===== src/rtl/tomasulo_pkg.sv =====
// tomasulo_pkg: constants shared by the ALU/CDB unit and the reservation-station queues.
//   alu_op_e        : 1-bit opcode, OP_ADD = 0, OP_SUB = 1 (A - B)
//   LABEL_NONE      : reserved tag meaning "no producer"
//   LABEL_Q0..Q2    : tags identifying the reservation-station queues
package tomasulo_pkg;

   typedef enum logic {
      OP_ADD = 1'b0,
      OP_SUB = 1'b1
   } alu_op_e;

   localparam int unsigned LABEL_NONE = 0;
   localparam int unsigned LABEL_Q0   = 1;
   localparam int unsigned LABEL_Q1   = 2;
   localparam int unsigned LABEL_Q2   = 3;

endpackage


===== src/rtl/cdb_result_fifo.sv =====
// cdb_result_fifo: DEPTH-entry circular FIFO holding finished results awaiting the CDB.
// Ports:
//   clk, rst         : clock, asynchronous active-high reset
//   push, push_data  : write an entry (legal when full only if pop is asserted the same cycle)
//   pop              : remove the head entry
//   head             : current head entry (valid when !empty)
//   empty, full      : occupancy flags, decoded from registered count
module cdb_result_fifo
   import tomasulo_pkg::*;
#(
   parameter int unsigned DEPTH = 4,
   parameter int unsigned WIDTH = 37
) (
   input  logic             clk,
   input  logic             rst,
   input  logic             push,
   input  logic [WIDTH-1:0] push_data,
   input  logic             pop,
   output logic [WIDTH-1:0] head,
   output logic             empty,
   output logic             full
);

   localparam int unsigned PW = (DEPTH > 1) ? $clog2(DEPTH) : 1;
   localparam int unsigned CW = $clog2(DEPTH + 1);

   logic [WIDTH-1:0] mem [DEPTH];
   logic [PW-1:0]    rd_ptr_q, wr_ptr_q;
   logic [CW-1:0]    cnt_q;
   logic             do_push, do_pop;

   // Explicit wrap so non-power-of-two depths work.
   function automatic logic [PW-1:0] ptr_inc(input logic [PW-1:0] p);
      return (p == PW'(DEPTH - 1)) ? '0 : p + PW'(1);
   endfunction

   assign empty   = (cnt_q == '0);
   assign full    = (cnt_q == CW'(DEPTH));
   assign do_pop  = pop && !empty;
   // A pop in the same cycle frees the slot, so a push into a full FIFO is then legal.
   assign do_push = push && (!full || do_pop);
   assign head    = mem[rd_ptr_q];

   always_ff @(posedge clk or posedge rst) begin
      if (rst) begin
         rd_ptr_q <= '0;
         wr_ptr_q <= '0;
         cnt_q    <= '0;
         for (int i = 0; i < int'(DEPTH); i++) mem[i] <= '0;
      end else begin
         if (do_push) begin
            mem[wr_ptr_q] <= push_data;
            wr_ptr_q      <= ptr_inc(wr_ptr_q);
         end
         if (do_pop) rd_ptr_q <= ptr_inc(rd_ptr_q);
         cnt_q <= cnt_q + CW'(do_push) - CW'(do_pop);
      end
   end

endmodule


===== src/rtl/alu_cdb_unit.sv =====
// alu_cdb_unit: fixed-latency ADD/SUB execution unit that buffers results and broadcasts them on
// the common data bus.
// Ports:
//   clk, RST                    : clock, asynchronous active-high reset
//   issueValid, requireAC       : issue handshake with the reservation-station queue
//   issueOp/A/B/Label           : operation (0 ADD, 1 SUB), operands, destination tag
//   cdbReq, cdbGrant            : request/grant with the external CDB arbiter
//   BCEN, BClabel, BCdata       : broadcast; label/data are zero when BCEN is low
//   BCovf                       : only with ALU_OVF_FLAG_EN defined; signed overflow of the result
// Configuration macro: ALU_OVF_FLAG_EN adds the BCovf port and one overflow bit per buffer entry.
module alu_cdb_unit
   import tomasulo_pkg::*;
#(
   parameter int unsigned LAT       = 2,
   parameter int unsigned RES_DEPTH = 4,
   parameter int unsigned W         = 32,
   parameter int unsigned LW        = 5
) (
   input  logic          clk,
   input  logic          RST,
   input  logic          issueValid,
   output logic          requireAC,
   input  logic          issueOp,
   input  logic [W-1:0]  issueA,
   input  logic [W-1:0]  issueB,
   input  logic [LW-1:0] issueLabel,
   output logic          cdbReq,
   input  logic          cdbGrant,
   output logic          BCEN,
   output logic [LW-1:0] BClabel,
   output logic [W-1:0]  BCdata
`ifdef ALU_OVF_FLAG_EN
   ,
   output logic          BCovf
`endif
);

`ifdef ALU_OVF_FLAG_EN
   localparam int unsigned OW = 1;
`else
   localparam int unsigned OW = 0;
`endif
   localparam int unsigned EW = LW + W + OW;
   localparam int unsigned CW = $clog2(RES_DEPTH + 1);

   logic            accept, push, drop;
   logic [W-1:0]    alu_res;
   logic [LAT-1:0]  st_vld_q;
   logic [LW-1:0]   st_lbl_q [LAT];
   logic [W-1:0]    st_res_q [LAT];
   logic [CW-1:0]   cnt_q;
   logic [EW-1:0]   push_data, head;
   logic            fifo_empty;
   logic            unused_fifo_full;

   assign accept = issueValid && requireAC;

   always_comb begin
      alu_res = issueA + issueB;
      if (issueOp == OP_SUB) alu_res = issueA - issueB;
   end

`ifdef ALU_OVF_FLAG_EN
   logic           alu_ovf;
   logic [LAT-1:0] st_ovf_q;

   // Overflow: operand signs (B inverted for SUB) agree but the result sign differs from A.
   always_comb begin
      alu_ovf = (issueA[W-1] == issueB[W-1]) && (alu_res[W-1] != issueA[W-1]);
      if (issueOp == OP_SUB) begin
         alu_ovf = (issueA[W-1] != issueB[W-1]) && (alu_res[W-1] != issueA[W-1]);
      end
   end

   always_ff @(posedge clk or posedge RST) begin
      if (RST) st_ovf_q <= '0;
      else begin
         st_ovf_q[0] <= alu_ovf;
         for (int i = 1; i < int'(LAT); i++) st_ovf_q[i] <= st_ovf_q[i-1];
      end
   end

   assign push_data = {st_lbl_q[LAT-1], st_res_q[LAT-1], st_ovf_q[LAT-1]};
   assign BCovf     = BCEN ? head[0] : 1'b0;
`else
   assign push_data = {st_lbl_q[LAT-1], st_res_q[LAT-1]};
`endif

   // Valid-tagged shift register; result computed at issue and carried LAT stages.
   always_ff @(posedge clk or posedge RST) begin
      if (RST) begin
         st_vld_q <= '0;
         for (int i = 0; i < int'(LAT); i++) begin
            st_lbl_q[i] <= '0;
            st_res_q[i] <= '0;
         end
      end else begin
         st_vld_q[0] <= accept;
         st_lbl_q[0] <= issueLabel;
         st_res_q[0] <= alu_res;
         for (int i = 1; i < int'(LAT); i++) begin
            st_vld_q[i] <= st_vld_q[i-1];
            st_lbl_q[i] <= st_lbl_q[i-1];
            st_res_q[i] <= st_res_q[i-1];
         end
      end
   end

   // Label-0 ops never reach the buffer; their credit is returned at the would-be push edge.
   assign push = st_vld_q[LAT-1] && (st_lbl_q[LAT-1] != LW'(LABEL_NONE));
   assign drop = st_vld_q[LAT-1] && (st_lbl_q[LAT-1] == LW'(LABEL_NONE));

   cdb_result_fifo #(
      .DEPTH (RES_DEPTH),
      .WIDTH (EW)
   ) u_fifo (
      .clk       (clk),
      .rst       (RST),
      .push      (push),
      .push_data (push_data),
      .pop       (BCEN),
      .head      (head),
      .empty     (fifo_empty),
      .full      (unused_fifo_full)
   );

   assign cdbReq  = !fifo_empty;
   assign BCEN    = cdbReq && cdbGrant;
   assign BClabel = BCEN ? head[EW-1 -: LW] : '0;
   assign BCdata  = BCEN ? head[OW +: W] : '0;

   // A pop this cycle frees a credit, so accepting at full count is still safe.
   assign requireAC = (cnt_q < CW'(RES_DEPTH)) || BCEN;

   always_ff @(posedge clk or posedge RST) begin
      if (RST) cnt_q <= '0;
      else     cnt_q <= cnt_q + CW'(accept) - CW'(BCEN) - CW'(drop);
   end

endmodule

===== config.mk =====
export PLATFORM = ihp-sg13g2
export DESIGN_NAME = alu_cdb_unit
export DESIGN_NICKNAME = d
export VERILOG_FILES = /design/src/rtl/tomasulo_pkg.sv /design/src/rtl/cdb_result_fifo.sv /design/src/rtl/alu_cdb_unit.sv
export SDC_FILE = /design/constraint.sdc
export NUM_CORES = 1
export LEC_CHECK = 0
export CORE_UTILIZATION = 31
export CTS_CLUSTER_SIZE = 7
export DETAILED_ROUTE_END_ITERATION = 10
export DONT_BUFFER_PORTS = 1
export PLACE_DENSITY = 0.56
export SLEW_MARGIN = 20
export SYNTH_ARGS = -nofsm -noshare
export SYNTH_HDL_FRONTEND = slang
export SYNTH_SLANG_ARGS = --single-unit

===== constraint.sdc =====
create_clock -name clk -period 11.2 [get_ports clk]
set_input_delay 0.56 -clock clk [delete_from_list [all_inputs] [get_ports clk]]
set_output_delay 0.56 -clock clk [all_outputs]
set_load 0.03 [all_outputs]

* Yosys cells after proc, flatten, opt, wreduce, memory -nomap -nowiden
Index checks and enable logic that the tools add are counted.
Word-level totals: flip-flop bits (word level) 234, input port bits 74, output and inout bits 40, logic and storage cells 56
Cells by class: add/subtract/negate cells 9, order comparisons 4, eq/ne operators 3, muxes and demuxes 11, bitwise gates (word level) 2, reductions and logical operators 14
Operators with widths (number):
- 148-bit bitwise mux | 1
- 37-bit two-way mux | 3
- 37-bit binary-select mux with 2-bit select | 1
- 37-bit demux with 2-bit select | 1
- 32-bit two-way mux | 2
- 32-bit adder | 1
- 32-bit subtractor | 1
- 3-bit by 1-bit subtractor with 3-bit output | 3
- 1-bit logical AND | 7
- 3-bit by 1-bit adder with 3-bit output | 2
- 3-bit greater-or-equal comparator (second input constant) | 2
- 2-bit inverter with 3-bit output | 2
- 5-bit logical NOT | 1
- 5-bit two-way mux | 1
- 5-bit nonzero test | 1
- 2-bit by 1-bit adder with 2-bit output (second input constant) | 2
- 2-bit equality test (second input constant) | 2
- 2-bit two-way mux | 2
- 3-bit equality test (second input constant) | 1
- 3-bit logical NOT | 1
- 3-bit by 1-bit less-than comparator with 1-bit output (second input constant) | 1
- 3-bit less-than comparator (second input constant) | 1
- 1-bit logical NOT | 2
- 1-bit logical OR | 2

* Logic depth before layout (Yosys ltp)
depth in word-level cells 8, gate-level depth with buffers 18, gate-level depth less buffers 14

* By module
From an unflattened synthesis, not the netlist that was laid out.
Second synthesis, totals: cells, all modules 1343, area total of the unflattened synthesis 25368.3 um2
By module, submodules not included:
- cdb_result_fifo | times used 1, cells each 411, area an instance 12949.4 um2, seq. area each 7593.3 um2
- alu_cdb_unit | times used 1, cells each 932, area an instance 12418.9 um2, seq. area each 3870.1 um2

* Least setup slack after synthesis
No wires, ideal clock.
path type input to register, start point input issueB[1], end point register st_res_q[53] (netlist name), library setup time 0.126 ns, arrival time 2.637 ns, required time 11.074 ns, path slack 8.437 ns, stages on the path 18, buffers on the path 4, cells stage by stage buf_8 or4_1 buf_4 or3_1 buf_4 o21ai_1 xnor2_1 a22oi_1 nand3b_1 a22oi_1 o21ai_1 a221oi_1 o21ai_1 buf_4 a21o_2 a221oi_1 nor3_2 xor2_1
On the way: cells in the longest elaborated chain, start to end 2, elaborated cells between the ends (all ways) 3, classes of those cells add/sub: 2; mux: 1
Ends and longest elaborated chain:
- start: declaration | line alu_cdb_unit.sv:25 | input logic [W-1:0] issueB,
- 32-bit adder or 32-bit subtractor (tied branches) | line alu_cdb_unit.sv:59, alu_cdb_unit.sv:60
- 32-bit two-way mux * | line alu_cdb_unit.sv:60 | if (issueOp == OP_SUB) alu_res = issueA - issueB;
- via alu_res[21] | line alu_cdb_unit.sv:47 | logic [W-1:0] alu_res;
- end signal: indexed assignment | line alu_cdb_unit.sv:104 | st_res_q[i] <= st_res_q[i-1];
- end: declaration | line alu_cdb_unit.sv:50 | logic [W-1:0] st_res_q [LAT];
Mark *: on every way through the listed nets, which the timed path passes. The rest lies on a longest branch. A chain may end at the register's enable or synchronous reset.

* Final worst setup path
start point input issueB[1], end point register st_res_q[63] (netlist name)
The elaborated chain is that of the path after synthesis.

==> reports/results.ini <==
[status]
status=complete, no violations

[global_route]
use_metal4_pct=0.0644
grtUsageTotal_pct=5.59
busiest_layer=Metal2
grt_max_degree=66
antenna_found_initial=1
first_global_vias=8569
grt.metal3_usage_pct=9.32
grt_pass1_wl_um=61000
metal2_usage_pct=13.3
overflow=0

[timing]
slew_violations=0
period_needed_ps=3080
max_freq_ghz=0.325
fin_skew_ps=14.9
tightest_slew_ps=576
relSlewSlack_pct=77.0
fin_crit_sh_pct=27.5
hold_violations=0
drv_fanout=0
rsz0062_at_grt=false
setup_tns_ps=0
setup_ws_ps=8120
setup_violations=0

[critical_path]
r2r_setup_slack_ps=8550
critPathBufInv=0
path_delay_family=simple AND/OR/NAND/NOR gates
endpoint_kind=register
setup.worst_path.start_class=input port
worst_ep_required_time_ps=11380
crit_fanout=7
worst-setup-path-type=input port to register
cpPeakStageDelay_ps=520
path_cells=nor4_1 -> nand4_1 -> nor3_1 -> a21o_1 -> a221oi_1 -> nor2_1 -> and4_1 -> o21ai_1 -> a221oi_1 -> nor3_1 -> o21ai_1 -> a21oi_2 -> o21ai_1 -> xnor2_1
arrival_ps=3260
critPathSlowestCell=nand4_1
crit_top_cell=o21ai_1

[synth]
yosysSeqAreaShare_pct=51.3
avgSynthCellArea_um2=20.1
yosysUniqueCellTypes=36
syn_nets=1184
synthFlopType=dfrbpq_1
syn_inst=1110
ys_warn_count=1
syn-cell-area_um2=22400
synth_seq_cells=234

[floorplan]
rows=70
core_area_um2=70900
io_pins=114
dieArea_um2=92100
start_util_pct=31.5
die_w_um=304
taps=0
fp.dieH_um=304

[clocking]
cts_resized=0
cts_inserted_buffers=43
cts_max_level=3
cts_tree=built
cts_buffer_depth=3
cts_hold_buf=0
clock_latency_ps=320
clock-sinks=234
cts_setup_buffers=0
clk_transition_reported_paths_ps=20
ctsRootBufferMaster=buf_8

[route]
vias=8138
remaining_drc_errors=0
via_per_inst=6.97
wl_per_cell_um=34.2
drt-initial-drc-count=393
dr.pass1.iters=4
wirelength_um=39900
drt.antenna.violating_nets=0

[power]
powerDensity_nw_per_um2=135
leakage_nw=3080
clkPwrFrac_pct=25.6
peakVddDrop_mv=0.981
switching_share_pct=21.4
p_int_w=0.00258
pwr-share-comb_pct=21.7
pwr-share-seq_pct=52.6
p_sw_w=0.000704

[final_layout]
multi_input_area_um2=9970
nets=1235
utilization_pct=34.3
mostFrequentLayoutCells=234 x dfrbpq_1, 152 x mux2_1, 82 x buf_1
final_area_um2=24300
drive_above_1_share_pct=5.32
final_common_cell=dfrbpq_1
fill_cells=4374
area_delta_synth_final_pct=8.77
seq_area_um2=11500

[worst_hold_path]
hp-class=register to register

[place]
post_dp_cell_area_um2=22300
port-buffer-count=0
dpl.hpwl_um=30600
pre_cts_ws_ps=7790
gp_congestion=0.485

[flow_run]
max-cap-violations=0

==> synthesized netlist by cell type, types with 13 or more instances <==
cell / number / area share [%]
and2_1: 51 / 2.1
nor3_1: 28 / 1.1
mux4_1: 37 / 6.3
a22oi_1: 18 / 0.87
nor2_1: 72 / 2.3
buf_1: 59 / 1.9
nand2b_1: 24 / 0.97
a21oi_1: 29 / 1.2
nand2_1: 61 / 2.0
a221oi_1: 14 / 0.91
xnor2_1: 78 / 5.1
dfrbpq_1: 234 / 51
inv_1: 44 / 1.1
a21o_1: 15 / 0.85
o21ai_1: 61 / 2.5
nand4_1: 13 / 0.63
mux2_1: 152 / 12
xor2_1: 18 / 1.2
nand3_1: 30 / 1.2
==> metrics by stage <==
step	hold slack [ps]	cells	total power (W)
2_1_floorplan	184	1110	0.00232
3_3_place_gp	184	1116	0.00246
3_5_place_dp	184	1116	0.00247
4_1_cts	183	1166	0.00331
5_1_grt	190	1167	0.00342
6_report	182	1167	0.00329
==> worst paths after layout <==
path                                     from              end  depth (start not counted)
worst max-delay path                issueB[1]     st_res_q[63]                         14
worst min-delay path              st_vld_q[0]      st_vld_q[1]                          0
worst max register to register  push_data[33]  u_fifo.mem[100]                         11
worst min register to register    st_vld_q[0]      st_vld_q[1]                          0
max in group asynchronous                 RST      st_lbl_q[5]                          7
min in group asynchronous                 RST   u_fifo.mem[79]                          1
==> layer usage <==
layer | wire [um] | up-vias | part of all wire [%]
Metal2 | 20400 | 3805 | 51
Metal1 | - | 4210 | -
Metal5 | 0 | - | 0
Metal3 | 18700 | 123 | 47
Metal4 | 761 | 0 | 1.9
==> area by class of cell <==
type | instances | share of cell area [%]
inverters | 44 | 0.985
clock inverters | 1 | 0.0448
flip-flops and latches | 234 | 47.2
repair buffers | 82 | 2.45
multi-input cells | 756 | 41.0
clock buffers | 49 | 8.34
diodes | 1 | 0.0224
==> logic make-up after synthesis <==
group | count (synthesis) | synth area share [%]
AND/OR/NAND/NOR | 329 | 13.1
buffers and inverters | 120 | 4.11
AO/OA/AOI/OAI | 142 | 6.61
flip-flops | 234 | 51.3
XOR/XNOR | 96 | 6.23
multiplexers | 189 | 18.6
==> sequential cells by signal (all words and copies together), names as in the netlist <==
name,flops
st_vld_q,2
st_lbl_q,5
u_fifo.wr_ptr_q,2
st_res_q,32
u_fifo.mem,148
push_data,37
u_fifo.rd_ptr_q,2
cnt_q,3
u_fifo.cnt_q,3
==> power by group through the flow <==
stage,sequential [W],combinational [W],clock [W]
4_1_cts,0.00174,0.000729,0.000850
3_3_place_gp,0.00174,0.000724,0
5_1_grt,0.00176,0.000777,0.000878
3_5_place_dp,0.00174,0.000728,0
6_report,0.00173,0.000714,0.000843
2_1_floorplan,0.00170,0.000621,0
(Power assumes the default switching activity.)
